==> config.mk <==
export PLATFORM = ihp-sg13g2
export DESIGN_NAME = shared_reg_arbiter_flat
export DESIGN_NICKNAME = d
export VERILOG_FILES = /design/src/rtl/shared_reg_arbiter_if.sv /design/src/rtl/shared_reg_arbiter.sv /design/src/flat_wrapper.sv
export SDC_FILE = /design/constraint.sdc
export NUM_CORES = 1
export LEC_CHECK = 0
export ABC_AREA = 1
export BUFFER_PORTS_ARGS = -buffer_cell sg13g2_buf_4
export CAP_MARGIN = 20
export CORE_UTILIZATION = 55
export CTS_BUF_LIST = sg13g2_buf_4 sg13g2_buf_8
export CTS_CLUSTER_SIZE = 8
export DETAILED_ROUTE_END_ITERATION = 16
export PLACE_DENSITY_LB_ADDON = 0.05
export SLEW_MARGIN = 20
export SYNTH_ARGS = -nofsm -noshare
export SYNTH_HDL_FRONTEND = slang
export SYNTH_SLANG_ARGS = --single-unit
export TNS_END_PERCENT = 1
==> constraint.sdc <==
create_clock -name CLK -period 3.8 [get_ports CLK]
set_clock_uncertainty 0.15 [all_clocks]
set_input_delay 0.57 -clock CLK [delete_from_list [all_inputs] [get_ports CLK]]
set_output_delay 0.57 -clock CLK [all_outputs]
set_load 0.01 [all_outputs]
==> src/rtl/shared_reg_arbiter_if.sv <==
// shared_reg_arbiter_if
//   Bundles the requester-side handshake and the shared-register outputs of
//   shared_reg_arbiter.
//   Signals:
//     REQ        per-requester request level (requesters -> arbiter)
//     WR_DATA    packed write data, requester i on [i*WIDTH +: WIDTH]
//     GNT        one-hot grant
//     OWNER      index of current or last grantee
//     BUSY       arbiter in GRANT or HOLD
//     DONE       data committed, grant held
//     ERR        one-cycle pulse on timeout release
//     REG_Q      shared register contents
//     REG_Q_bar  bitwise complement of REG_Q
//   Modports: master = requester side, slave = arbiter side.
interface shared_reg_arbiter_if #(
    parameter int N_REQ = 4,
    parameter int WIDTH = 8
);
    localparam int IDX_W = $clog2(N_REQ);

    logic [N_REQ-1:0]       REQ;
    logic [N_REQ*WIDTH-1:0] WR_DATA;
    logic [N_REQ-1:0]       GNT;
    logic [IDX_W-1:0]       OWNER;
    logic                   BUSY;
    logic                   DONE;
    logic                   ERR;
    logic [WIDTH-1:0]       REG_Q;
    logic [WIDTH-1:0]       REG_Q_bar;

    modport master (
        output REQ, WR_DATA,
        input  GNT, OWNER, BUSY, DONE, ERR, REG_Q, REG_Q_bar
    );

    modport slave (
        input  REQ, WR_DATA,
        output GNT, OWNER, BUSY, DONE, ERR, REG_Q, REG_Q_bar
    );
endinterface

==> src/rtl/shared_reg_arbiter.sv <==
// shared_reg_arbiter
//   Round-robin arbiter owning a single WIDTH-bit shared register. One
//   requester at a time is granted; its data is committed on the GRANT->HOLD
//   edge and the grant is held until the requester drops REQ or a timeout
//   watchdog forces release.
//   Ports:
//     CLK   clock, rising edge
//     RST   asynchronous active-high reset
//     bus   shared_reg_arbiter_if.slave (REQ/WR_DATA in; GNT, OWNER, BUSY,
//           DONE, ERR, REG_Q, REG_Q_bar out)
module shared_reg_arbiter #(
    parameter int N_REQ   = 4,
    parameter int WIDTH   = 8,
    parameter int TIMEOUT = 15
) (
    input  logic                 CLK,
    input  logic                 RST,
    shared_reg_arbiter_if.slave  bus
);
    localparam int IDX_W = $clog2(N_REQ);
    localparam int CNT_W = $clog2(TIMEOUT + 1);

    typedef enum logic [1:0] {
        IDLE  = 2'd0,
        GRANT = 2'd1,
        HOLD  = 2'd2
    } state_t;

    state_t             state_q, state_d;
    logic [N_REQ-1:0]   gnt_q, gnt_d;
    logic [IDX_W-1:0]   owner_q, owner_d;
    logic [IDX_W-1:0]   ptr_q, ptr_d;
    logic [CNT_W-1:0]   cnt_q, cnt_d;
    logic               err_q, err_d;
    logic [WIDTH-1:0]   reg_q, reg_d;

    logic [IDX_W-1:0]   win;
    logic [IDX_W-1:0]   scan_idx;
    logic               found;
    logic [IDX_W-1:0]   ptr_next;

    // Round-robin search starting at ptr_q; the explicit modulo keeps the
    // wrap correct when N_REQ is not a power of two.
    always_comb begin
        win      = ptr_q;
        found    = 1'b0;
        scan_idx = ptr_q;
        for (int i = 0; i < N_REQ; i++) begin
            scan_idx = IDX_W'((int'(ptr_q) + i) % N_REQ);
            if (!found && bus.REQ[scan_idx]) begin
                found = 1'b1;
                win   = scan_idx;
            end
        end
    end

    assign ptr_next = (owner_q == IDX_W'(N_REQ - 1)) ? '0 : owner_q + IDX_W'(1);

    always_comb begin
        state_d = state_q;
        gnt_d   = gnt_q;
        owner_d = owner_q;
        ptr_d   = ptr_q;
        cnt_d   = cnt_q;
        err_d   = 1'b0;
        reg_d   = reg_q;
        case (state_q)
            IDLE: begin
                gnt_d = '0;
                if (found) begin
                    owner_d = win;
                    gnt_d   = N_REQ'(1) << win;
                    state_d = GRANT;
                end
            end
            GRANT: begin
                // Commit unconditionally: a requester that already dropped
                // REQ still gets its data written.
                reg_d   = bus.WR_DATA[int'(owner_q)*WIDTH +: WIDTH];
                cnt_d   = '0;
                state_d = HOLD;
            end
            HOLD: begin
                if (!bus.REQ[owner_q]) begin
                    state_d = IDLE;
                    gnt_d   = '0;
                    ptr_d   = ptr_next;
                end else if (cnt_q == CNT_W'(TIMEOUT - 1)) begin
                    state_d = IDLE;
                    gnt_d   = '0;
                    ptr_d   = ptr_next;
                    err_d   = 1'b1;
                end else begin
                    cnt_d = cnt_q + CNT_W'(1);
                end
            end
            default: begin
                state_d = IDLE;
                gnt_d   = '0;
            end
        endcase
    end

    always_ff @(posedge CLK or posedge RST) begin
        if (RST) begin
            state_q <= IDLE;
            gnt_q   <= '0;
            owner_q <= '0;
            ptr_q   <= '0;
            cnt_q   <= '0;
            err_q   <= 1'b0;
            reg_q   <= '0;
        end else begin
            state_q <= state_d;
            gnt_q   <= gnt_d;
            owner_q <= owner_d;
            ptr_q   <= ptr_d;
            cnt_q   <= cnt_d;
            err_q   <= err_d;
            reg_q   <= reg_d;
        end
    end

    assign bus.GNT       = gnt_q;
    assign bus.OWNER     = owner_q;
    assign bus.BUSY      = (state_q == GRANT) || (state_q == HOLD);
    assign bus.DONE      = (state_q == HOLD);
    assign bus.ERR       = err_q;
    assign bus.REG_Q     = reg_q;
    assign bus.REG_Q_bar = ~reg_q;
endmodule

==> src/flat_wrapper.sv <==
// flat-port wrapper written by rule: the top's interface ports become plain ports
module shared_reg_arbiter_flat 
#(
    parameter int N_REQ   = 4,
    parameter int WIDTH   = 8,
    parameter int TIMEOUT = 15
)
  (CLK, RST, bus_REQ, bus_WR_DATA, bus_GNT, bus_OWNER, bus_BUSY, bus_DONE, bus_ERR, bus_REG_Q, bus_REG_Q_bar);
  shared_reg_arbiter_if #(.N_REQ(N_REQ), .WIDTH(WIDTH)) bus_i ();
  input  logic CLK;
  input  logic RST;
  input wire logic [$bits(bus_i.REQ)-1:0] bus_REQ;
  input wire logic [$bits(bus_i.WR_DATA)-1:0] bus_WR_DATA;
  output wire logic [$bits(bus_i.GNT)-1:0] bus_GNT;
  output wire logic [$bits(bus_i.OWNER)-1:0] bus_OWNER;
  output wire logic [$bits(bus_i.BUSY)-1:0] bus_BUSY;
  output wire logic [$bits(bus_i.DONE)-1:0] bus_DONE;
  output wire logic [$bits(bus_i.ERR)-1:0] bus_ERR;
  output wire logic [$bits(bus_i.REG_Q)-1:0] bus_REG_Q;
  output wire logic [$bits(bus_i.REG_Q_bar)-1:0] bus_REG_Q_bar;
  assign bus_i.REQ = bus_REQ;
  assign bus_i.WR_DATA = bus_WR_DATA;
  assign bus_GNT = bus_i.GNT;
  assign bus_OWNER = bus_i.OWNER;
  assign bus_BUSY = bus_i.BUSY;
  assign bus_DONE = bus_i.DONE;
  assign bus_ERR = bus_i.ERR;
  assign bus_REG_Q = bus_i.REG_Q;
  assign bus_REG_Q_bar = bus_i.REG_Q_bar;
  shared_reg_arbiter #(.N_REQ(N_REQ), .WIDTH(WIDTH), .TIMEOUT(TIMEOUT)) u_core (.CLK(CLK), .RST(RST), .bus(bus_i));
endmodule
==> out/metrics.yaml, run 1 <==
required_ps: 3080
yosys_warnings: 1
post_cts.repair.setup_buffers: 0
postLayoutSetupSlackWorst_ps: 2112
final.hold.worst_slack_ps: 150.0
powerDensity_nw_per_um2: 352.7
cts_buffers: 5
critical_path.max_fanout: 6
place.detailed.instances: 287
holdBufCountCts: 0
report.final.hold_viol_count: 0
timing.critical_path.cells: "inv_1 > nor2_1 > inv_1 > nand2_1 > buf_4"
netlist_area_sq_um: 2754
postSynthCellCount: 220
i_o_pin_count: 63
core_rows: 18
totalWireLength_um: 5918
postRouteAntennaNets: 0
drtIter0Drc: 85
worst_skew_pair.late_latency_ps: 190
timing.critical_path.mode_cell: "sg13g2_inv_1"
global_route.overflow_total: 0
detail_route.vias_per_cell: 5.256
max_cap_viol_count: 0
tritoncts: "built"
layout_min_cycle_time_ps: 1688
global_route_wire_length_before_repair_um: 9547
rsz0062_at_grt: "no"
final_common_cell: "sg13g2_buf_4"
fp.dieW_um: 105.8
clockRootBuffer: "sg13g2_buf_4"
outcome: "finished clean"
drt_pre_antenna_iters: 4
vdd_ir_drop_max_v: 0.003082
critical_path_class: "reg2out"
wl_per_cell_um: 20.20
numClockSinks: 23
share_of_layout_cells_above_drive_strength_1_pct: 25.94
cp_slowest_stage_delay_ps: 210
clock_pin_slew_of_the_registers_on_the_worst_case_setup_and_hold_paths_ps: 40
power.leakage_nw: 88.27
final-setup-viol-count: 0
setup_tns_ps: 0
cts.htree.levels: 2
crit_path_max_delay_cell_type: "sg13g2_dfrbpq_1"
final_cell_mix: "67 x sg13g2_buf_4, 61 x sg13g2_nand2_1, 37 x sg13g2_o21ai_1"
net_count_of_the_finished_layout: 332
dp_hpwl_um: 5084
non_filler_instance_count_after_layout: 293
placeableCoreArea_sq_um: 4768
number_of_global_route_vias_before_repair: 1541
critical_path.startpoint_type: "flop"
synth_area_per_cell_sq_um: 12.52
gr-usage-all-layers_pct: 7.766
grt_start_max_net_pins: 9
worst-endpoint-arrival_ps: 970
synth_fp_nets: 258
drv_fanout: 0
area_growth_pct: 34.85
cts_repair_resize_count: 0
placement.setup.worst_slack_ps: 2044
worst_pin_slew_ps: 238.8
tapcell.inserted: 0
worst_r2r_path_cells: 13
gp_congestion: 0.5543
max-slew-margin-rel_pct: 90.48
synth_seq_area_share_pct: 40.91
final_number_of_max_transition_violations: 0
achievable-frequency_mhz: 592.3
floorplan.die.height_um: 105.8
final.period_utilization_pct: 44.43
synth.distinct_cells: 22
timing.hold.worst_path_depth: 2
vias: 1540
initial_core_util_pct: 57.76
cp-end-kind: "primary output"
insertedDiodeCount: 0
drc: 0
synth.ff_latch_count: 23
worstHoldPathType: "reg2reg"
cts_buffer_depth: 2
antenna_violations_before_repair: 0
die_area_sq_um: 11190
portBuffers: 62
-- metal layers --
| layer | routed length, um | global-route usage [%] | part of all wire, % | vias to the layer above |
|---|---|---|---|---|
| Metal5 | 0 | 0 | 0 | - |
| Metal4 | 65 | 0 | 1.1 | 0 |
| Metal3 | 2224 | 10.56 | 38 | 23 |
| Metal2 | 3628 | 21.96 | 61 | 652 |
| Metal1 | - | - | - | 865 |
-- cells by family (layout without fill, tap and decap cells) --
kind of cell,count (synthesis),after routing,share of synthesized area (%)
simple gates,100,100,28.99
compound gates,54,54,18.11
buf+inv,40,113,10.41
flops,23,23,40.91
xor+xnor,3,3,1.581
-- synthesized netlist by cell type --
cell type / instances / area, sq um
sg13g2_inv_1: 32 / 174.2
sg13g2_nor2_1: 14 / 101.6
sg13g2_nand2_1: 61 / 442.7
sg13g2_a21oi_1: 14 / 127.0
sg13g2_nand4_1: 2 / 21.77
sg13g2_dfrbpq_1: 23 / 1127
sg13g2_nor3_2: 1 / 16.33
sg13g2_inv_2: 1 / 7.258
sg13g2_buf_8: 1 / 23.59
sg13g2_nand3_1: 12 / 108.9
sg13g2_nor2_2: 1 / 10.89
sg13g2_xnor2_1: 2 / 29.03
sg13g2_xor2_1: 1 / 14.52
sg13g2_buf_1: 5 / 36.29
sg13g2_buf_16: 1 / 45.36
sg13g2_a21o_1: 2 / 25.40
sg13g2_nor2b_1: 2 / 18.14
sg13g2_o21ai_1: 37 / 335.7
sg13g2_nor3_1: 1 / 9.072
sg13g2_nor2b_2: 2 / 25.40
sg13g2_a22oi_1: 1 / 10.85
sg13g2_nand2_2: 4 / 43.55
-- where the power goes --
group	total [mW]	internal, mW	switching [mW]
Combinational	0.677	0.292	0.386
Sequential	0.535	0.481	0.0538
Clock	0.0978	0.0492	0.0486
-- critical path: cells and delay by family, from the launching register on --
kind / cells / cell delay (ps)
and+or+nand+nor: 2 / 260
buffers and inverters: 3 / 310
DFF: 1 / 210
-- flip-flops by register name, summed over array words and instances (netlist names) --
signal,count
u_core.cnt_q,4
u_core.ptr_q,2
u_core.bus.OWNER,2
u_core.bus.ERR,1
u_core.bus.GNT,4
u_core.bus.REG_Q,8
u_core.state_q,2
-- worst paths after layout --
check,startpoint,to,slack (ps)
worst max-delay path,u_core.state_q[0]$_DFFE_PP0P_,bus_BUSY,2110
max in group asynchronous,RST,u_core.cnt_q[2]$_DFFE_PP0P_,2550
worst min-delay path,u_core.bus.GNT[1]$_DFFE_PP0P_,u_core.bus.GNT[1]$_DFFE_PP0P_,150
worst min register to register,u_core.bus.GNT[1]$_DFFE_PP0P_,u_core.bus.GNT[1]$_DFFE_PP0P_,150
min in group asynchronous,RST,u_core.bus.REG_Q[7]$_DFFE_PP0P_,450
worst max register to register,u_core.ptr_q[0]$_DFFE_PP0P_,u_core.bus.GNT[0]$_DFFE_PP0P_,2140
-- per-stage QoR --
stage	power (mW)	cell area, sq um	utilization, %
after CTS	1.317	3714	77.89
after detailed placement	1.219	3636	76.26
final	1.310	3714	77.89
after global routing	1.421	3714	77.89
after floorplan	0.9763	2754	-
after global placement	1.203	3636	76.26
-- cell type report --
cell class / count / area [sq um]
clock buffers: 5 / 72.58
clock inverters: 1 / 5.443
multi-input cells: 157 / 1341
inverters: 33 / 181.4
flip-flops and latches: 23 / 1127
repair buffers: 74 / 987.0
fillers: 250 / 1054
Power figures use the tool's default switching activity.
==> run 2: changes to the inputs <==
Settings changed: CORE_UTILIZATION 55 to 52.
Clock period 3.8 ns to 1.6 ns, I/O delays scaled along.
==> run 2 against run 1 <==
  * Global-route usage shrank 0.10 points
  * Cell count grew 2.7%
  * Register-to-register slack lost 2100 ps
  * Combinational power grew to 2.5 times the previous value
  * Count of clock-buffer cells in the layout is the same
  * Critical path depth grew 7
  * Sequential power grew 140%
  * Core utilization shrank 1.0 points
  * Design area grew 2.1%
  * Worst hold slack is essentially flat
  * Largest cell class unchanged
==> out/metrics.yaml, run 2 (synthesized netlist as in run 1, its figures left out) <==
outcome: "finished clean"
r2r_setup_slk_ps: 80
postLayoutSetupSlackWorst_ps: 83.62
required_ps: 1520
drv_fanout: 0
critical_path.startpoint_type: "flop"
antenna_violations_before_repair: 0
worst_pin_slew_ps: 226.9
p_sw_share_pct: 37.51
initial_core_util_pct: 55.85
max_cap_viol_count: 0
tritoncts: "built"
floorplan.die.height_um: 107.8
holdBufCountCts: 0
worstHoldPathType: "reg2reg"
drc: 0
core_rows: 18
seq_power_share_pct: 39.4
cts.htree.levels: 2
final_cell_mix: "69 x sg13g2_buf_4, 60 x sg13g2_nand2_1, 37 x sg13g2_o21ai_1"
cts_buffers: 5
grt_start_max_net_pins: 9
internal_power_mw: 2.008
global_route_wire_length_before_repair_um: 9640
cts_buffer_depth: 2
clock_pin_slew_of_the_registers_on_the_worst_case_setup_and_hold_paths_ps: 40
power.share.combinational_pct: 53.5
final-setup-viol-count: 0
clkPwrFrac_pct: 7.2
drt_pre_antenna_iters: 4
holdPathEnd: "u_core.bus.GNT[1]$_DFFE_PP0P_"
net-switching-power_mw: 1.206
layout_min_cycle_time_ps: 1516
vias: 1664
largest_register_ffs: 8
final.period_utilization_pct: 94.77
placeableCoreArea_sq_um: 4932
critical_path.reg2reg.endpoint: "u_core.bus.GNT[2]$_DFFE_PP0P_"
die_area_sq_um: 11620
worst_skew_pair.late_latency_ps: 190
i_o_pin_count: 63
portBuffers: 62
hold_path_startpoint: "u_core.bus.GNT[1]$_DFFE_PP0P_"
detail_route.vias_per_cell: 5.528
powerDensity_nw_per_um2: 848.0
critical_path_class: "reg2reg"
worst-endpoint-arrival_ps: 1440
vdd_ir_drop_max_v: 0.008999
power.leakage_nw: 96.06
gp_congestion: 0.5660
critical_path.max_fanout: 8
area_growth_pct: 37.62
gr-usage-all-layers_pct: 7.662
crit_reg_reg_startpoint: "u_core.ptr_q[0]$_DFFE_PP0P_"
placement.setup.worst_slack_ps: 102.5
max-slew-margin-rel_pct: 90.95
worst_r2r_path_cells: 12
achievable-frequency_mhz: 659.5
insertedDiodeCount: 0
totalWireLength_um: 6311
net_count_of_the_finished_layout: 340
timing.hold.worst_path_depth: 2
total_power_mw: 3.214
final_common_cell: "sg13g2_buf_4"
dp_hpwl_um: 5304
global_route.overflow_total: 0
drtIter0Drc: 72
fp.dieW_um: 107.8
cp-end-kind: "flop"
share_of_layout_cells_above_drive_strength_1_pct: 26.25
setup_tns_ps: 0
postRouteAntennaNets: 0
tapcell.inserted: 0
clockRootBuffer: "sg13g2_buf_4"
wl_per_cell_um: 20.97
report.final.hold_viol_count: 0
final_number_of_max_transition_violations: 0
number_of_global_route_vias_before_repair: 1550
numClockSinks: 23
## run 2: cell count changes in the layout (fill, tap and decap cells not counted), sizes merged
cell and delta:
buf +8
## run 2: layout make-up
class                      instances  area, sq um
clock inverter                     1        5.443
timing repair buffer              82         1060
sequential                        23         1127
inverter                          33        181.4
multi-input combinational        157         1344
fill                             244         1141
clock buffer                       5        72.58
## run 2: metal layers
metal | part of all wire [%] | global-route usage (%) | routed length (um)
Metal2 | 55 | 20.42 | 3453
Metal3 | 41 | 11.34 | 2573
Metal4 | 4.5 | 0 | 283
Metal5 | 0 | 0 | 0
## run 2: how the worst max path moves through the flow
stage | from | slack (ps) | endpoint
finish | u_core.ptr_q[0]$_DFFE_PP0P_ | 80 | u_core.bus.GNT[2]$_DFFE_PP0P_
global route | u_core.ptr_q[0]$_DFFE_PP0P_ | -60 | u_core.bus.GNT[2]$_DFFE_PP0P_
CTS | u_core.ptr_q[0]$_DFFE_PP0P_ | 90 | u_core.bus.GNT[2]$_DFFE_PP0P_
detailed placement | u_core.ptr_q[0]$_DFFE_PP0P_ | 100 | u_core.bus.GNT[2]$_DFFE_PP0P_
global placement | u_core.ptr_q[0]$_DFFE_PP0P_ | 190 | u_core.bus.GNT[2]$_DFFE_PP0P_
floorplan | u_core.ptr_q[0]$_DFFE_PP0P_ | 320 | u_core.bus.GNT[0]$_DFFE_PP0P_
## run 2: power by group through the flow
| stage | sequential (mW) | clock [mW] | combinational (mW) |
|---|---|---|---|
| after global routing | 1.29 | 0.252 | 1.93 |
| after CTS | 1.27 | 0.233 | 1.64 |
| after floorplan | 1.26 | 0 | 1.05 |
| after detailed placement | 1.27 | 0 | 1.64 |
| after global placement | 1.27 | 0 | 1.59 |
| final | 1.27 | 0.230 | 1.72 |
## run 2: metrics by stage
stage,utilization [%],hold WS [ps],cell area (sq um),std cells
3_3_place_gp,74.21,134.8,3660,290
6_report,76.86,149.8,3790,301
3_5_place_dp,74.21,140.2,3660,290
5_1_grt,76.86,159.3,3790,301
4_1_cts,75.79,152.4,3738,296
2_1_floorplan,-,127.7,2754,220
## run 2: what timing repair did
item / in CTS / in global routing
resized for setup: 0 / 2
setup endpoints to repair: 0 / 6
setup buffers: 0 / 5
## run 2: critical path, cell delays in order, from the launching register on
cell,delay [ps]
sg13g2_dfrbpq_1,220
sg13g2_buf_4,140
sg13g2_xnor2_1,140
sg13g2_buf_1,130
sg13g2_nand2_1,60
sg13g2_nand2_1,60
sg13g2_nand3_1,110
sg13g2_buf_4,120
sg13g2_nand3_1,40
sg13g2_nand2_1,70
sg13g2_nor2b_2,80
sg13g2_nand2_1,70
sg13g2_nand2_1,30
==> run 3: changes to the inputs <==
Clock period 1.6 ns to 1.43 ns, I/O delays scaled along.
==> run 3 against run 2 <==
  * The flow now finishes with violations (setup timing)
  * Non-clock buffer count is 11 higher
  * First-iteration DRC count is 83% higher
  * Routed wire length is 1.9% higher
  * Register-to-register slack worse by 110 ps
  * Power is 16% higher
  * Core utilization is 2.4 points higher
  * Flip-flop and latch count stayed put
  * Clock power is 15% higher
  * Maximum frequency is 4.5% higher
  * Cell count is 3.7% higher
  * Critical path type unchanged
==> out/metrics.yaml, run 3 (synthesized netlist as in run 1, its figures left out) <==
final-setup-viol-count: 4
totalWireLength_um: 6431
antenna_violations_before_repair: 0
crit_reg_reg_startpoint: "u_core.ptr_q[0]$_DFFE_PP0P_"
gp_congestion: 0.5722
postRouteAntennaNets: 0
area_growth_pct: 41.96
drt_pre_antenna_iters: 4
critical_path.startpoint_type: "flop"
largest_register_ffs: 8
report.final.hold_viol_count: 0
vias: 1679
max_cap_viol_count: 0
power.leakage_nw: 93.20
failing_checks: "setup timing"
share_of_layout_cells_above_drive_strength_1_pct: 29.17
vdd_ir_drop_max_v: 0.008985
cts_buffers: 5
critical_path_class: "reg2reg"
drtIter0Drc: 132
final_util_pct: 79.29
dp_hpwl_um: 5156
global_route_wire_length_before_repair_um: 9626
placeableCoreArea_sq_um: 4932
fp.dieW_um: 107.8
final.period_utilization_pct: 101.5
clockRootBuffer: "sg13g2_buf_4"
worst-endpoint-arrival_ps: 1380
core_rows: 18
post-route-cell-area_sq_um: 3910
worst_r2r_path_cells: 11
clock_pin_slew_of_the_registers_on_the_worst_case_setup_and_hold_paths_ps: 40
tritoncts: "built"
grt_start_max_net_pins: 9
final.hold.worst_slack_ps: 158.2
timing.hold.worst_path_depth: 2
tapcell.inserted: 0
critical_path.max_fanout: 8
net_count_of_the_finished_layout: 351
drc: 0
gr-usage-all-layers_pct: 7.653
global_route.overflow_total: 0
required_ps: 1350
final_number_of_max_transition_violations: 0
postPlaceCellArea_sq_um: 3672
die_area_sq_um: 11620
cts_buffer_depth: 2
i_o_pin_count: 63
worst_pin_slew_ps: 220.5
critical_path.reg2reg.endpoint: "u_core.bus.GNT[3]$_DFFE_PP0P_"
rsz0062_at_grt: "yes"
floorplan.die.height_um: 107.8
portBuffers: 62
outcome: "complete, but fails checks"
final_common_cell: "sg13g2_buf_4"
achievable-frequency_mhz: 688.9
r2r_setup_slk_ps: -20
holdPathEnd: "u_core.bus.GNT[2]$_DFFE_PP0P_"
numClockSinks: 23
powerDensity_nw_per_um2: 956.5
worst_skew_pair.late_latency_ps: 190
worstHoldPathType: "reg2reg"
detail_route.vias_per_cell: 5.381
max-slew-margin-rel_pct: 91.21
cp-end-kind: "flop"
wl_per_cell_um: 20.61
number_of_global_route_vias_before_repair: 1549
holdBufCountCts: 0
drv_fanout: 0
cts.htree.levels: 2
layout_min_cycle_time_ps: 1452
hold_path_startpoint: "u_core.bus.GNT[2]$_DFFE_PP0P_"
postLayoutSetupSlackWorst_ps: -21.67
insertedDiodeCount: 0
placement.setup.worst_slack_ps: -40.95
initial_core_util_pct: 55.85
final_cell_mix: "68 x sg13g2_buf_4, 51 x sg13g2_nand2_1, 37 x sg13g2_o21ai_1"
-- run 3: layout make-up --
cell class | count | area [sq um]
clock buffers | 5 | 72.58
repair buffers | 93 | 1132
clock inverters | 1 | 5.443
flip-flops and latches | 23 | 1130
inverters | 33 | 185.1
multi-input cells | 157 | 1384
fillers | 230 | 1022
-- run 3: metal layers --
metal   routed length (um)  up-vias  GRT usage (%)
Metal1                   -      909              -
Metal2                3426      720          20.08
Metal3                2737       50          11.57
Metal4                 267        0              0
Metal5                   0        -              0
-- run 3: critical path, cell delays in order (launching register included) --
cell             delay [ps]
sg13g2_dfrbpq_2         250
sg13g2_xnor2_1          160
sg13g2_buf_1            130
sg13g2_nand2_1           90
sg13g2_nand2_2           60
sg13g2_nand3_1           90
sg13g2_buf_4            100
sg13g2_nand3_1           50
sg13g2_nand2_1           80
sg13g2_nor2b_2           80
sg13g2_nand2_1           60
sg13g2_nand2_1           40
-- run 3: worst max path at each step --
stage                           startpoint                       endpoint
5_1_grt        u_core.ptr_q[0]$_DFFE_PP0P_  u_core.bus.GNT[0]$_DFFE_PP0P_
2_1_floorplan  u_core.ptr_q[0]$_DFFE_PP0P_  u_core.bus.GNT[0]$_DFFE_PP0P_
4_1_cts        u_core.ptr_q[1]$_DFFE_PP0P_  u_core.bus.GNT[2]$_DFFE_PP0P_
6_report       u_core.ptr_q[0]$_DFFE_PP0P_  u_core.bus.GNT[3]$_DFFE_PP0P_
3_3_place_gp   u_core.ptr_q[0]$_DFFE_PP0P_  u_core.bus.GNT[2]$_DFFE_PP0P_
3_5_place_dp   u_core.ptr_q[0]$_DFFE_PP0P_  u_core.bus.GNT[2]$_DFFE_PP0P_
-- run 3: timing repair --
item	in CTS	in global routing
endpoints found under the setup margin	6	7
pin swaps	1	8
gates resized for setup	1	14
setup buffers	1	13
cloned	0	0
-- run 3: power by group --
group	internal, mW	total, mW	switching (mW)
combinational	0.899	2.04	1.14
sequential	1.28	1.44	0.155
clock	0.131	0.264	0.133
-- run 3: stage by stage --
step / setup TNS, ps / instances / total power [mW]
after floorplan: 0 / 220 / 2.594
after detailed placement: -101.6 / 292 / 3.260
after global routing: -512.6 / 312 / 4.035
after global placement: 0 / 292 / 3.211
final: -56.88 / 312 / 3.740
after CTS: 0 / 299 / 3.541
